This design was run with modified .lib files in place of the original ASAP7 PDK's. Gate delays, capacitances and power were changed (see the excerpt below), so these are not the results of the original ASAP7. The PDK's .lef, .gds and wire RC files are unchanged.

$ cat config.mk
export PLATFORM = asap7
export DESIGN_NAME = icache_dm
export DESIGN_NICKNAME = d
export VERILOG_FILES = /design/src/rtl/icache_dm.sv
export SDC_FILE = /design/constraint.sdc
export NUM_CORES = 2
export LEC_CHECK = 0
export BC_NLDM_LIB_FILES = /design/modified/asap7sc7p5t_AO_RVT_FF_nldm_211120.lib /design/modified/asap7sc7p5t_INVBUF_RVT_FF_nldm_220122.lib /design/modified/asap7sc7p5t_OA_RVT_FF_nldm_211120.lib /design/modified/asap7sc7p5t_SIMPLE_RVT_FF_nldm_211120.lib /design/modified/asap7sc7p5t_SEQ_RVT_FF_nldm_220123.lib
export BUFFER_PORTS_ARGS = -buffer_cell BUFx2_ASAP7_75t_R
export CORE_ASPECT_RATIO = 1.1
export CORE_UTILIZATION = 40
export CORNER = BC
export DETAILED_ROUTE_END_ITERATION = 8
export PLACE_DENSITY_LB_ADDON = 0.12
export SLEW_MARGIN = 5
export SYNTH_ARGS = -nofsm -noshare
export SYNTH_HDL_FRONTEND = slang
export SYNTH_SLANG_ARGS = --single-unit
$ cat constraint.sdc
# times in ps, capacitances in fF
create_clock -name clk -period 780 [get_ports clk]
set_input_delay 39 -clock clk [delete_from_list [all_inputs] [get_ports clk]]
set_output_delay 39 -clock clk [all_outputs]
set_load 1 [all_outputs]
$ cat src/rtl/icache_dm.sv
// Direct-mapped instruction cache between fetch and a word-wide backing memory.
// Latency: hit data one cycle after the request; miss = sum of refill ack waits + 1.
// Backpressure: cpu_ready low outside IDLE or while a flush applies; mem_req held until mem_ack.
module icache_dm #(
    parameter int ADDR_W         = 32,
    parameter int DATA_W         = 32,
    parameter int LINES          = 16,
    parameter int WORDS_PER_LINE = 4
) (
    input  logic              clk,
    input  logic              rst,
    input  logic              cpu_req,
    input  logic [ADDR_W-1:0] cpu_addr,
    output logic              cpu_ready,
    output logic              cpu_rvalid,
    output logic [DATA_W-1:0] cpu_rdata,
    input  logic              flush,
    output logic              mem_req,
    output logic [ADDR_W-1:0] mem_addr,
    input  logic              mem_ack,
    input  logic [DATA_W-1:0] mem_rdata,
    output logic [15:0]       miss_count
);
    localparam int WSEL_W = $clog2(WORDS_PER_LINE);
    localparam int IDX_W  = $clog2(LINES);
    localparam int OFF    = WSEL_W + 2;
    localparam int TAG_W  = ADDR_W - OFF - IDX_W;

    localparam logic [1:0] S_IDLE    = 2'd0;
    localparam logic [1:0] S_REFILL  = 2'd1;
    localparam logic [1:0] S_RESPOND = 2'd2;

    logic [1:0]        state;
    logic [LINES-1:0]  valid;
    logic [TAG_W-1:0]  tag_mem  [LINES];
    logic [DATA_W-1:0] data_mem [LINES*WORDS_PER_LINE];
    logic [ADDR_W-1:2] miss_addr;
    logic [WSEL_W-1:0] cnt;
    logic              flush_pend;

    logic [WSEL_W-1:0] c_wsel, m_wsel;
    logic [IDX_W-1:0]  c_idx, m_idx;
    logic [TAG_W-1:0]  c_tag, m_tag;
    logic              hit, flush_now, fill_ack, last_word;
    logic              unused_addr_bits;

    assign c_wsel = cpu_addr[OFF-1:2];
    assign c_idx  = cpu_addr[OFF+IDX_W-1:OFF];
    assign c_tag  = cpu_addr[ADDR_W-1:OFF+IDX_W];
    assign m_wsel = miss_addr[OFF-1:2];
    assign m_idx  = miss_addr[OFF+IDX_W-1:OFF];
    assign m_tag  = miss_addr[ADDR_W-1:OFF+IDX_W];
    assign unused_addr_bits = ^cpu_addr[1:0];

    assign hit       = valid[c_idx] && (tag_mem[c_idx] == c_tag);
    assign flush_now = flush || flush_pend;
    assign cpu_ready = (state == S_IDLE) && !flush_now;
    assign fill_ack  = (state == S_REFILL) && mem_ack;
    assign last_word = (cnt == WSEL_W'(WORDS_PER_LINE - 1));

    // Storage arrays carry no reset so they map onto plain RAM.
    always_ff @(posedge clk) begin
        if (fill_ack) begin
            data_mem[{m_idx, cnt}] <= mem_rdata;
            if (last_word) tag_mem[m_idx] <= m_tag;
        end
    end

    always_ff @(posedge clk) begin
        if (rst) begin
            state      <= S_IDLE;
            valid      <= '0;
            cpu_rvalid <= 1'b0;
            cpu_rdata  <= '0;
            mem_req    <= 1'b0;
            mem_addr   <= '0;
            miss_count <= '0;
            flush_pend <= 1'b0;
            miss_addr  <= '0;
            cnt        <= '0;
        end else begin
            cpu_rvalid <= 1'b0;
            if (state != S_IDLE && flush) flush_pend <= 1'b1;
            case (state)
                S_IDLE: begin
                    if (flush_now) begin
                        valid      <= '0;
                        flush_pend <= 1'b0;
                    end else if (cpu_req) begin
                        if (hit) begin
                            cpu_rdata  <= data_mem[{c_idx, c_wsel}];
                            cpu_rvalid <= 1'b1;
                        end else begin
                            miss_addr    <= cpu_addr[ADDR_W-1:2];
                            valid[c_idx] <= 1'b0;
                            cnt          <= '0;
                            mem_req      <= 1'b1;
                            mem_addr     <= {cpu_addr[ADDR_W-1:OFF], {OFF{1'b0}}};
                            state        <= S_REFILL;
                            if (miss_count != 16'hFFFF) miss_count <= miss_count + 16'd1;
                        end
                    end
                end
                S_REFILL: begin
                    if (mem_ack) begin
                        if (cnt == m_wsel) cpu_rdata <= mem_rdata;
                        if (last_word) begin
                            valid[m_idx] <= 1'b1;
                            mem_req      <= 1'b0;
                            cpu_rvalid   <= 1'b1;
                            state        <= S_RESPOND;
                        end else begin
                            cnt      <= cnt + WSEL_W'(1);
                            mem_addr <= mem_addr + ADDR_W'(4);
                        end
                    end
                end
                S_RESPOND: state <= S_IDLE;
                default:   state <= S_IDLE;
            endcase
        end
    end
endmodule
$ cat asap7_excerpts/config.mk
# Some lines of asap7/config.mk
# A value set with ?= is a default, which the design's own settings replace.
export DONT_USE_CELLS          = *x1p*_ASAP7* *xp*_ASAP7*
export DONT_USE_CELLS          += SDF* ICG*
export IO_PLACER_H             ?= M4
export IO_PLACER_V             ?= M5
export PLACE_DENSITY ?= 0.60
export MIN_ROUTING_LAYER       ?= M2
export MIN_CLK_ROUTING_LAYER   ?= M4
export MAX_ROUTING_LAYER       ?= M7
$ cat asap7_excerpts/tech.lef
# Some lines of asap7/lef/asap7_tech_1x_201209.lef
LAYER M2
  TYPE ROUTING ;
  DIRECTION HORIZONTAL ;
  WIDTH 0.018 ;
  PITCH 0.045 0.036 ;
END M2
LAYER M3
  TYPE ROUTING ;
  DIRECTION VERTICAL ;
  PITCH 0.036 ;
  WIDTH 0.018 ;
END M3
LAYER M4
  TYPE ROUTING ;
  DIRECTION HORIZONTAL ;
  PITCH 0.048 ;
  WIDTH 0.024 ;
END M4
LAYER M5
  TYPE ROUTING ;
  DIRECTION VERTICAL ;
  PITCH 0.048 ;
  WIDTH 0.024 ;
END M5
LAYER M6
  TYPE ROUTING ;
  DIRECTION HORIZONTAL ;
  PITCH 0.064 ;
  WIDTH 0.032 ;
END M6
LAYER M7
  TYPE ROUTING ;
  DIRECTION VERTICAL ;
  PITCH 0.064 ;
  WIDTH 0.032 ;
  TYPE ROUTING ;
  DIRECTION VERTICAL ;
END M7
# Some lines of asap7/lef/asap7sc7p5t_28_R_1x_220121a.lef
SITE asap7sc7p5t
  CLASS CORE ;
  SIZE 0.054 BY 0.270 ;
END asap7sc7p5t
$ cat asap7_excerpts/setRC.tcl
# Some lines of asap7/setRC.tcl
# kohm/um and fF/um, for estimates until the routed wires are extracted.
set_layer_rc -layer M2 -resistance 4.62311E-02 -capacitance 1.84542E-01
set_layer_rc -layer M3 -resistance 3.63251E-02 -capacitance 1.53955E-01
set_layer_rc -layer M4 -resistance 2.03083E-02 -capacitance 1.89434E-01
set_layer_rc -layer M5 -resistance 1.93005E-02 -capacitance 1.71593E-01
set_layer_rc -layer M6 -resistance 1.18619E-02 -capacitance 1.76146E-01
set_layer_rc -layer M7 -resistance 1.25311E-02 -capacitance 1.47030E-01
set_wire_rc -signal -resistance 3.23151E-02 -capacitance 1.73323E-01
set_wire_rc -clock -resistance 5.13971E-02 -capacitance 1.44549E-01
$ cat asap7_excerpts/modified/cells.lib
/* Modified .lib (not the original ASAP7 values) */
/* An excerpt, not the whole library; the values are the modified ones that the flow read. Cells:
   for some kinds of gate, the type with the most total area after synthesis. Some cells of the
   worst setup path after layout are included. Delay tables are given for some arcs of that path,
   cut to the rows and columns near its slews and loads. Where several tables fit an arc's edges,
   the slowest sets its delay; tables that set no delay on this path are left out. Further tables
   are examples, with their first few index points only. Units and nominal conditions, the same in
   each file, are given once. Everything else is left out. */
/* /design/modified/asap7sc7p5t_AO_RVT_FF_nldm_211120.lib (modified) */
library (asap7sc7p5t_AO_RVT_FF_nldm_211120) {
  delay_model : table_lookup;
  capacitive_load_unit (1,ff);
  leakage_power_unit : "1pW";
  time_unit : "1ps";
  voltage_unit : "1V";
  nom_voltage : 0.77;
  lu_table_template (delay_template_7x7_x1) {
    variable_1 : input_net_transition;
    variable_2 : total_output_net_capacitance;
  }
  power_lut_template (power_template_7x7_x1) {
    variable_1 : input_transition_time;
    variable_2 : total_output_net_capacitance;
  }
  cell (AO21x1_ASAP7_75t_R) {
    area : 0.08748;
    leakage_power () {
      value : 109.08;
    }
    pin (Y) {
      direction : output;
      function : "(A1 * A2) + (B)";
      timing () {
        related_pin : "B";
        timing_sense : positive_unate;
        timing_type : combinational;
        when : "(!A1 * A2)";
        cell_rise (delay_template_7x7_x1) {
          index_1 ("20, 40, 80");
          index_2 ("0.72, 1.44");
          values ( \
            "16.6044, 19.1632", \
            "19.9859, 22.5559", \
            "24.1898, 26.8656" \
          );
        }
      }
      internal_power () {
        related_pin : "B";
        when : "(!A1 * !A2)";
        rise_power (power_template_7x7_x1) {
          index_1 ("5, 10, 20");
          index_2 ("0.72, 1.44");
          values ( \
            "0.132037, 0.138248", \
            "0.125697, 0.130808", \
            "0.121985, 0.126618" \
          );
        }
      }
    }
    pin (A1) {
      direction : input;
      capacitance : 0.632408;
    }
    pin (A2) {
      direction : input;
      capacitance : 0.646856;
    }
    pin (B) {
      direction : input;
      capacitance : 0.647152;
    }
  }
}
/* /design/modified/asap7sc7p5t_INVBUF_RVT_FF_nldm_220122.lib (modified) */
library (asap7sc7p5t_INVBUF_RVT_FF_nldm_211120) {
  lu_table_template (delay_template_7x7_x1) {
    variable_1 : input_net_transition;
    variable_2 : total_output_net_capacitance;
  }
  cell (BUFx2_ASAP7_75t_R) {
    area : 0.0729;
    leakage_power () {
      value : 135.687;
    }
    pin (Y) {
      direction : output;
      function : "A";
    }
    pin (A) {
      direction : input;
      capacitance : 0.594353;
    }
  }
  cell (BUFx6f_ASAP7_75t_R) {
    area : 0.1458;
    pin (Y) {
      direction : output;
      function : "A";
      timing () {
        related_pin : "A";
        timing_sense : positive_unate;
        timing_type : combinational;
        cell_fall (delay_template_7x7_x1) {
          index_1 ("160, 320");
          index_2 ("46.08, 92.16");
          values ( \
            "104.448, 138.406", \
            "130.468, 164.559" \
          );
        }
      }
    }
    pin (A) {
      direction : input;
      capacitance : 1.37315;
    }
  }
  cell (INVx1_ASAP7_75t_R) {
    area : 0.04374;
    leakage_power () {
      value : 56.7522;
    }
    pin (Y) {
      direction : output;
      function : "!A";
      timing () {
        related_pin : "A";
        timing_sense : negative_unate;
        timing_type : combinational;
        cell_fall (delay_template_7x7_x1) {
          index_1 ("80, 160");
          index_2 ("0.72, 1.44");
          values ( \
            "14.9719, 21.3172", \
            "18.1165, 26.5803" \
          );
        }
      }
    }
    pin (A) {
      direction : input;
      capacitance : 0.916179;
    }
  }
}
/* /design/modified/asap7sc7p5t_OA_RVT_FF_nldm_211120.lib (modified) */
library (asap7sc7p5t_OA_RVT_FF_nldm_211120) {
  lu_table_template (delay_template_7x7_x1) {
    variable_1 : input_net_transition;
    variable_2 : total_output_net_capacitance;
  }
  cell (OA211x2_ASAP7_75t_R) {
    area : 0.11664;
    leakage_power () {
      value : 160.41;
    }
    pin (Y) {
      direction : output;
      function : "(A1 * B * C) + (A2 * B * C)";
      timing () {
        related_pin : "A1";
        timing_sense : positive_unate;
        timing_type : combinational;
        cell_rise (delay_template_7x7_x1) {
          index_1 ("5, 10, 20");
          index_2 ("1.44, 2.88, 5.76");
          values ( \
            "28.4577, 32.6979, 39.7012", \
            "30.5447, 34.6442, 41.6811", \
            "34.5628, 38.7618, 45.7723" \
          );
        }
      }
    }
    pin (A1) {
      direction : input;
      capacitance : 0.524931;
    }
    pin (A2) {
      direction : input;
      capacitance : 0.553306;
    }
    pin (B) {
      direction : input;
      capacitance : 0.423906;
    }
    pin (C) {
      direction : input;
      capacitance : 0.433843;
    }
  }
}
/* /design/modified/asap7sc7p5t_SIMPLE_RVT_FF_nldm_211120.lib (modified) */
library (asap7sc7p5t_SIMPLE_RVT_FF_nldm_250407) {
  lu_table_template (delay_template_7x7) {
    variable_1 : input_net_transition;
    variable_2 : total_output_net_capacitance;
  }
  power_lut_template (power_template_7x7) {
    variable_1 : input_transition_time;
    variable_2 : total_output_net_capacitance;
  }
  cell (AND2x2_ASAP7_75t_R) {
    area : 0.08748;
    pin (Y) {
      direction : output;
      function : "(A * B)";
      timing () {
        related_pin : "B";
        timing_sense : positive_unate;
        timing_type : combinational;
        cell_fall (delay_template_7x7) {
          index_1 ("10, 20, 40");
          index_2 ("23.04, 46.08");
          values ( \
            "50.9438, 83.3616", \
            "54.8097, 87.259", \
            "61.0155, 93.464" \
          );
        }
      }
    }
    pin (A) {
      direction : input;
      capacitance : 0.52594;
    }
    pin (B) {
      direction : input;
      capacitance : 0.53662;
    }
  }
  cell (AND3x1_ASAP7_75t_R) {
    area : 0.08748;
    cell_leakage_power : 107.041;
    leakage_power () {
      value : 107.041;
    }
    pin (Y) {
      direction : output;
      function : "(A * B * C)";
    }
    pin (A) {
      direction : input;
      capacitance : 0.607589;
    }
    pin (B) {
      direction : input;
      capacitance : 0.569576;
    }
    pin (C) {
      direction : input;
      capacitance : 0.600238;
    }
  }
  cell (NAND2x1_ASAP7_75t_R) {
    area : 0.08748;
    cell_leakage_power : 121.948;
    leakage_power () {
      value : 121.948;
    }
    pin (Y) {
      direction : output;
      function : "(!A) + (!B)";
      timing () {
        related_pin : "B";
        timing_sense : negative_unate;
        timing_type : combinational;
        cell_rise (delay_template_7x7) {
          index_1 ("80, 160");
          index_2 ("1.44, 2.88, 5.76");
          values ( \
            "35.5266, 47.2537, 65.7789", \
            "49.3624, 64.98, 89.3603" \
          );
        }
      }
    }
    pin (A) {
      direction : input;
      capacitance : 1.18688;
    }
    pin (B) {
      direction : input;
      capacitance : 1.1886;
    }
  }
  cell (NOR2x1_ASAP7_75t_R) {
    area : 0.08748;
    cell_leakage_power : 76.6077;
    leakage_power () {
      value : 76.6077;
    }
    pin (Y) {
      direction : output;
      function : "(!A * !B)";
      timing () {
        related_pin : "B";
        timing_sense : negative_unate;
        timing_type : combinational;
        cell_rise (delay_template_7x7) {
          index_1 ("160, 320");
          index_2 ("0.72, 1.44");
          values ( \
            "32.681, 43.3845", \
            "42.3114, 56.2535" \
          );
        }
      }
      internal_power () {
        related_pin : "B";
        rise_power (power_template_7x7) {
          index_1 ("5, 10, 20");
          index_2 ("0.72, 1.44, 2.88");
          values ( \
            "0.466222, 0.476996, 0.485662", \
            "0.454242, 0.463178, 0.474953", \
            "0.452126, 0.456659, 0.464169" \
          );
        }
      }
    }
    pin (A) {
      direction : input;
      capacitance : 1.43806;
    }
    pin (B) {
      direction : input;
      capacitance : 1.45753;
    }
  }
  cell (OR3x1_ASAP7_75t_R) {
    area : 0.08748;
    cell_leakage_power : 123.043;
    leakage_power () {
      value : 123.043;
    }
    pin (Y) {
      direction : output;
      function : "(A) + (B) + (C)";
      timing () {
        related_pin : "A";
        timing_sense : positive_unate;
        timing_type : combinational;
        cell_rise (delay_template_7x7) {
          index_1 ("5, 10, 20");
          index_2 ("0.72, 1.44");
          values ( \
            "12.3821, 14.962", \
            "14.1263, 16.7095", \
            "16.5089, 19.1292" \
          );
        }
      }
    }
    pin (A) {
      direction : input;
      capacitance : 0.784434;
    }
    pin (B) {
      direction : input;
      capacitance : 0.735824;
    }
    pin (C) {
      direction : input;
      capacitance : 0.775522;
    }
  }
  cell (TIELOx1_ASAP7_75t_R) {
    area : 0.04374;
    cell_leakage_power : 1.86036;
    leakage_power () {
      value : 1.86036;
    }
    pin (L) {
      direction : output;
      function : "0";
    }
  }
  cell (XNOR2x2_ASAP7_75t_R) {
    area : 0.16038;
    cell_leakage_power : 296.381;
    leakage_power () {
      value : 296.381;
    }
    pin (Y) {
      direction : output;
      function : "(A * B) + (!A * !B)";
      timing () {
        related_pin : "A";
        timing_sense : non_unate;
        timing_type : combinational;
        cell_rise (delay_template_7x7) {
          index_1 ("5, 10, 20");
          index_2 ("1.44, 2.88, 5.76");
          values ( \
            "24.4677, 27.1432, 31.9467", \
            "25.831, 28.5129, 33.3116", \
            "28.2172, 30.8957, 35.7068" \
          );
        }
      }
    }
    pin (A) {
      direction : input;
      capacitance : 1.26622;
    }
    pin (B) {
      direction : input;
      capacitance : 1.18678;
    }
  }
}
/* /design/modified/asap7sc7p5t_SEQ_RVT_FF_nldm_220123.lib (modified) */
library (asap7sc7p5t_SEQ_RVT_FF_nldm_220123) {
  lu_table_template (delay_template_7x7) {
    variable_1 : input_net_transition;
    variable_2 : total_output_net_capacitance;
  }
  power_lut_template (passive_power_template_7x1) {
    variable_1 : input_transition_time;
  }
  cell (DFFHQNx1_ASAP7_75t_R) {
    area : 0.2916;
    leakage_power () {
      value : 203.442;
    }
    pin (QN) {
      direction : output;
      function : "IQN";
      timing () {
        related_pin : "CLK";
        timing_sense : non_unate;
        timing_type : rising_edge;
        cell_rise (delay_template_7x7) {
          index_1 ("20, 40");
          index_2 ("5.76, 11.52, 23.04");
          values ( \
            "75.3149, 96.8568, 137.903", \
            "80.3219, 101.864, 142.915" \
          );
        }
      }
    }
    pin (CLK) {
      direction : input;
      capacitance : 0.53767;
      internal_power () {
        when : "(!D * !QN)";
        fall_power (passive_power_template_7x1) {
          index_1 ("5, 10");
          values ( \
            "0.437963, 0.434428" \
          );
        }
      }
    }
    pin (D) {
      direction : input;
      capacitance : 0.639991;
    }
    ff (IQN,IQNN) {
      clocked_on : "CLK";
      next_state : "!D";
    }
  }
}
# results with the modified .lib
* Yosys cells after proc, flatten, opt, wreduce, memory -nomap -nowiden
Memory sizes are Yosys's and may differ from the RTL's.
Cells that the tools add are included.
Widths: inputs -> output; s select.
** Cells by class
- Reduce and logical (&&, ||, !) cells :: 18
- Eq/ne operators :: 15
- Bitwise logic cells :: 5
- Multiplexer cells :: 55
- Add/subtract/negate cells :: 3
- Magnitude comparators :: 4
** Operator list (number)
- $mux 32 :: 10
- $pmux 32 s2 :: 2
- $mux 16 :: 5
- $add 32x3->32 const B :: 1
- $pmux 16 s2 :: 1
- $eq 24x24->1 :: 1
- $mux 1 :: 20
- $mux 2 :: 10
- $reduce_and 6->1 :: 3
- $add 16x1->16 const B :: 1
- $and 16x16->16 :: 1
- $ne 16x16->1 const B :: 1
- $not 16->16 :: 1
- $or 16x16->16 :: 1
- $reduce_and 5->1 :: 3
- $ne 2x2->1 const B :: 7
- $lt 4x5->1 const B :: 2
- $demux 1 s4 :: 2
- $ge 4x1->1 const B :: 2
- $pmux 2 s2 :: 2
- $logic_and 1x1->1 :: 6
- $ne 3x3->1 const B :: 2
- $bmux 1 s4 :: 1
- $pmux 1 s2 :: 2
- 11 further kinds :: 13
** Storage, ports and cells
- Input port bits :: 69
- Logic and storage cells :: 112
- Memories kept :: 2
- Output and inout bits :: 83
- Memory bits (writable) :: 2432
- Register bits after elaboration :: 133
** Memories
- data_mem :: words 64, bits a word 32, read ports 1, clocked after memory_dff 0, wr ports 1, RTL line 36 : logic [DATA_W-1:0] data_mem [LINES*WORDS_PER_LINE];
- tag_mem :: words 16, bits a word 24, read ports 1, clocked after memory_dff 0, wr ports 1, RTL line 35 : logic [TAG_W-1:0] tag_mem [LINES];

* Logic depth before layout (Yosys ltp)
- Depth in word-level cells :: 10
- Depth in mapped cells :: 17
- Gate-level depth less buffers :: 11

* Worst setup path after synthesis
No wires, ideal clock.
- Kind :: input to register
- Start :: in cpu_addr[4]
- End :: reg cpu_rdata[18]
- Required time :: 759.3 ps
- Setup time :: 20.7 ps
- Setup slack :: 178.3 ps
- Data arrival time :: 581.0 ps
- Buffers on the path :: 4
- Cell stages on the path :: 15
- Path through :: BUFx4f INVx1 BUFx2 OA211x2 OA211x2 AO21x1 OR5x1 OR5x1 OR5x1 OR4x1 OAI22x1 BUFx3 BUFx2 OA21x2 OA21x2
** Between the ends
- Longest elaborated chain between the ends :: 5
- Elaborated cells between the ends (all ways) :: 12
- Classes of those cells :: 2 x eq/ne; 6 x mux; 2 x reduce/logical; 2 x memory
** Ends and longest elaborated chain
- start: declaration :: RTL line 13 : input logic [ADDR_W-1:0] cpu_addr,
- $mem_v2 16x24 (tied with other cells)
- $eq 24x24->1 (tied with other cells) :: RTL line 55 : assign hit = valid[c_idx] && (tag_mem[c_idx] == c_tag);
- $logic_and 1x1->1 / $mux 32 (equally long branches) :: RTL line 55, 89
- $ne 2x2->1 (no line) / $mux 32 (equally long branches)
- $reduce_and 6->1 (no line) / $pmux 32 s2 (equally long branches)
- end signal: assignment :: RTL line 91 : cpu_rdata <= data_mem[{c_idx, c_wsel}];
- end signal: assignment :: RTL line 106 : if (cnt == m_wsel) cpu_rdata <= mem_rdata;
- end: declaration :: RTL line 16 : output logic [DATA_W-1:0] cpu_rdata,
Parallel ways exist; a longest one is shown, timed or not. The select of a mux whose other input is x is not followed.
A chain may end at the register's enable or synchronous reset.

* Worst setup path after layout
- Start :: reg state[0]
- End :: mem data_mem[20][20]
** Between the ends
- Longest elaborated chain between the ends :: 4
** Ends and longest elaborated chain
- start: declaration :: RTL line 33 : logic [1:0] state;
- start signal: assignment :: RTL line 71 : state <= S_IDLE;
- start signal: assignment :: RTL line 99 : state <= S_REFILL;
- start signal: assignment :: RTL line 111 : state <= S_RESPOND;
- $eq 2x1->1 :: RTL line 58 : assign fill_ack = (state == S_REFILL) && mem_ack;
- $logic_and 1x1->1 :: RTL line 58
- $mux 1 :: RTL line 63 : if (fill_ack) begin
- $mux 1 (not written as such) :: RTL line 64 : data_mem[{m_idx, cnt}] <= mem_rdata;
- end: declaration :: RTL line 36
No other way between the ends.

* Use of the excerpt's cells after synthesis
** Cells by type
- DFFHQNx1 :: number 2563, total area 747.371 sq um
- AO21x1 :: number 2247, total area 196.568 sq um
- NOR2x1 :: number 2120, total area 185.458 sq um
- OA211x2 :: number 1162, total area 135.536 sq um
- NAND2x1 :: number 1351, total area 118.185 sq um
- BUFx2 :: number 1290, total area 94.041 sq um
- INVx1 :: number 1192, total area 52.138 sq um
- AND3x1 :: number 323, total area 28.256 sq um
- OR3x1 :: number 303, total area 26.506 sq um
- AND2x2 :: number 234, total area 20.470 sq um
- XNOR2x2 :: number 11, total area 1.764 sq um
- BUFx6f :: number 10, total area 1.458 sq um
- TIELOx1 :: number 1, total area 0.044 sq um
- other types (26) :: number 1305, total area 144.546 sq um
- total :: number 14112, total area 1752.341 sq um

* Worst setup path after layout, arc by arc
Extracted parasitics: loads include the wires, and delays are computed at the effective capacitance, not at the whole load.
** Launch
- Kind :: register to register
- Launch clock arrival :: 198.1 ps
** Arcs
- DFFHQNx1 :: pins CLK to QN, edges rise to rise, input wire delay 0.0 ps, slew at the input 27.7 ps, fanout 7, load 10.02 fF, arc delay 91.4 ps, arrival at the output 289.5 ps
- INVx1 :: pins A to Y, edges rise to fall, input wire delay 3.9 ps, slew at the input 95.3 ps, fanout 2, load 1.29 fF, arc delay 20.9 ps, arrival at the output 314.3 ps
- AND2x2 :: pins B to Y, edges fall to fall, input wire delay 0.0 ps, slew at the input 29.3 ps, fanout 26, load 27.42 fF, arc delay 56.1 ps, arrival at the output 370.4 ps
- NAND2x1 :: pins B to Y, edges fall to rise, input wire delay 1.1 ps, slew at the input 97.5 ps, fanout 3, load 3.72 fF, arc delay 56.8 ps, arrival at the output 428.3 ps
- NOR2x1 :: pins B to Y, edges rise to fall, input wire delay 0.2 ps, slew at the input 68.9 ps, fanout 12, load 11.67 fF, arc delay 88.5 ps, arrival at the output 517.0 ps
- AND3x1 :: pins C to Y, edges fall to fall, input wire delay 2.3 ps, slew at the input 164.5 ps, fanout 8, load 11.26 fF, arc delay 69.9 ps, arrival at the output 589.2 ps
- AND2x4 :: pins A to Y, edges fall to fall, input wire delay 2.5 ps, slew at the input 76.7 ps, fanout 31, load 53.79 fF, arc delay 43.8 ps, arrival at the output 635.4 ps
- BUFx6f :: pins A to Y, edges fall to fall, input wire delay 51.7 ps, slew at the input 187.6 ps, fanout 34, load 56.04 fF, arc delay 97.2 ps, arrival at the output 784.3 ps
- NOR2x1 :: pins B to Y, edges fall to rise, input wire delay 51.6 ps, slew at the input 189.8 ps, fanout 1, load 0.73 fF, arc delay 34.6 ps, arrival at the output 870.5 ps
- AO21x1 :: pins B to Y, edges rise to rise, input wire delay 0.1 ps, slew at the input 52.7 ps, fanout 1, load 0.75 fF, arc delay 21.4 ps, arrival at the output 892.0 ps
** At the end point
- Data arrival time :: 892.1 ps
- Required time :: 955.4 ps
- Setup slack :: 63.4 ps

# results with the modified .lib
==> results.md <==
- First-pass GRT wire length: 75300 um
- WL/cell: 3.771 um
- Area share of and/or/nand/nor cells after synthesis: 0.2314
- Cell Pwr Density: 4842 nW/um^2
- Post-synth top cells: 2563 x DFFHQNx1, 2247 x AO21x1, 2120 x NOR2x1
- Int Power: 6.051 mW
- Worst Max-Slew Pin Slew: 307.3 ps
- 1st-iter DRT viols: 2839
- Top cells by area, synth: DFFHQNx1 43%, AO21x1 11%, NOR2x1 11%
- Flop pwr share: 0.381
- Fin nets: 13875
- Die W: 65.11 um
- Initial core utilization: 0.4020
- Synth cell types: 39
- RePlAce Congestion: 0.5921
- Minimum clock period: 716.6 ps
- Most frequent CP cell: NOR2x1
- Routed WL: 55370 um
- Sw Pwr: 2.840 mW
- CTS tree: built
- Top-count cell post-synth: DFFHQNx1
- Yosys top cell area share: 0.4265
- Status: completed
- Top_reg_cell synth: DFFHQNx1
- Worst slack at placement: 12.42 ps
- Final period util: 0.9187
- Final hold violation count: 0
- Sequential area share after synthesis: 0.4265
- Worst-path cell chain: INVx1, AND2x2, NAND2x1, NOR2x1, AND3x1, AND2x4, BUFx6f, NOR2x1, AO21x1
- Compound-cell area share of the yosys netlist: 0.2527
- Row cnt: 256
- Multi-input gate area: 856.2 sq um
- Peak supply drop: 3.104 mV
- Final Instance Count excl. Fillers: 14683
- CORE AREA: 4360 sq um
- Detailed Place HPWL: 34210 um
- RSZ-0062 raised after global routing: false
- Setup TNS: 0 ps
- GRT Overall Usage: 0.1364
- Grt ovf: 0
- Vias in the first global route: 105941
- Dpl cell area: 1732 sq um
- Slowest-stage cell, CP: BUFx6f
- Setup violators final: 0
- Fmax: 1.395 GHz
- Clk root buf: BUFx16f
- Xor and xnor area share after synthesis: 0.001373
- Die area: 4650 sq um
- Area grow syn2layout: 4.806%
- Arr. time, crit path: 892 ps
- Sw Ratio: 0.3193
- Gate power share: 0.141
- PortBufs: 147
- CP endpoint kind: flip-flop
- Biggest area consumer among synthesized cells: DFFHQNx1
- Crit path required time: 955 ps
- Worst rel slew slack: 0.03962
- Clk pin slew, worst setup/hold paths: 28 ps
- CP max stage delay: 97 ps
- H-tree lvl count: 4
- DRT antenna net count: 0
- Post-synthesis register bit count: 2563
- Worst hold margin: 28.08 ps
- Final clock skew: 20.84 ps
- Die Span Y: 71.42 um
- Fillers: 20677
- Fin util: 0.4213
- Cell count after synthesis: 14112
- Largest net degree at the start of global routing: 86
- Remaining DRCs: 0
- Synthesized-area fraction occupied by adder cells: 0
- Dpl cells: 14053
- Total power draw: 8.893 mW
- Yosys warns: 1
- Register area: 747.4 sq um
- Insertion delay to the later sink of the worst-skew pair: 205 ps
- Worst Hold Class: in -> reg
- Leak: 1850 nW
- Initial DRT Pass Iterations: 6
- Max-Cap Viols: 0
- Maximum root-to-sink buffer count: 4
- TritonCTS Buffers: 143
- Post-synth ARST share: 0
- Crit path max fanout: 34
- Critical path type: reg -> reg
- ANT cells: 0
- Setup ws final: 63.40 ps
- Share of layout cells above drive strength 1: 0.2286
- Top Ports: 152
- Fin area: 1837 sq um
- Clk network pwr share: 0.478
- # clock sinks: 2563
- Routed vias/inst: 8.674
- Post-Syn Area per Cell: 0.1242 sq um
- Final Slew Violations: 0
- Total number of vias: 127362
- Critical Path Source Type: flip-flop
- Largest family of logic cells by synthesized area: compound AO/OA/AOI/OAI gates
- Mapped cell area: 1752 sq um
==> worst paths after layout <==
| path | startpoint | to | slack [ps] | cells after the start |
|---|---|---|---|---|
| setup / recovery | state[0] | data_mem[20][20] | 63 | 9 |
| hold / removal | mem_rdata[22] | data_mem[2][22] | 28 | 5 |
| setup reg to reg | state[0] | data_mem[20][20] | 63 | 9 |
| hold reg to reg | tag_mem[7][15] | tag_mem[7][15] | 49 | 1 |
==> worst max-delay path: cells and delay by family, from the launching register on <==
kind | cells | cell delay (ps)
flops | 1 | 91
simple gates | 6 | 350
compound gates | 1 | 21
buf+inv | 2 | 118
==> layout by cell type (no fill, tap or decap), types with 12 or more instances in the layout <==
master	Yosys	routed
BUFx3	71	264
BUFx4f	3	20
BUFx2	1290	543
INVx1	1192	1186
NOR2x1	2120	2113
NAND2x2	1	12
BUFx24	0	139
NAND2x1	1351	1340
AND2x2	234	192
AOI21x1	316	316
DFFHQNx1	2563	2563
AND2x4	0	42
OR2x2	117	117
AO33x2	25	25
AO222x2	13	13
AO21x1	2247	2247
OR3x1	303	303
INVx2	1	31
AND3x1	323	306
AND3x4	0	17
AO32x1	29	29
BUFx16f	0	19
AOI211x1	22	22
AO221x1	15	15
OA21x2	388	388
AND4x1	21	21
BUFx6f	10	138
OR5x1	55	55
OA211x2	1162	1162
OAI21x1	130	130
OR4x1	66	66
==> flip-flops by register name, summed over array words and instances, names as in the netlist <==
register,count
valid,16
tag_mem,384
flush_pend,1
data_mem,2048
mem_req,1
cnt,2
cpu_rvalid,1
cpu_rdata,32
miss_count,16
state,2
mem_addr,30
miss_addr,30
==> layout make-up <==
| cell class | count | share of cell area |
|---|---|---|
| Sequential cell | 2563 | 0.4069 |
| Clock inverter | 42 | 0.002398 |
| Multi-Input combinational cell | 8981 | 0.4662 |
| Tie cell | 2 | 0.00004763 |
| Inverter | 1193 | 0.02853 |
| Tap cell | 770 | 0.01223 |
| Timing Repair Buffer | 922 | 0.04499 |
| Clock buffer | 210 | 0.03869 |
==> layer usage <==
metal  track usage  wire, um  up-vias
M7               0         0        -
M5         0.02192      1376        4
M4         0.02637      4799      598
M3          0.2949     27900     7701
M2          0.3157     21290    73040
M6               0         1        0
M1               -         -    46019
==> repair_timing <==
action                     CTS  global route
hold endpoints to repair  1667             0
hold buffers               374             0
setup buffers                0             0
==> cell families after synthesis <==
family,count (synthesis)
compound gates,4369
flops,2563
simple gates,4597
buf+inv,2567
other cells,1
xor+xnor,15
==> power by group through the flow <==
stage	Combinational (mW)	Sequential, mW	Clock, mW
CTS	1.24	3.39	4.27
global placement	1.19	3.51	0
detailed placement	1.20	3.51	0
finish	1.25	3.39	4.25
floorplan	1.03	3.47	0
global route	1.30	3.40	4.41
(Power assumes the default switching activity.)
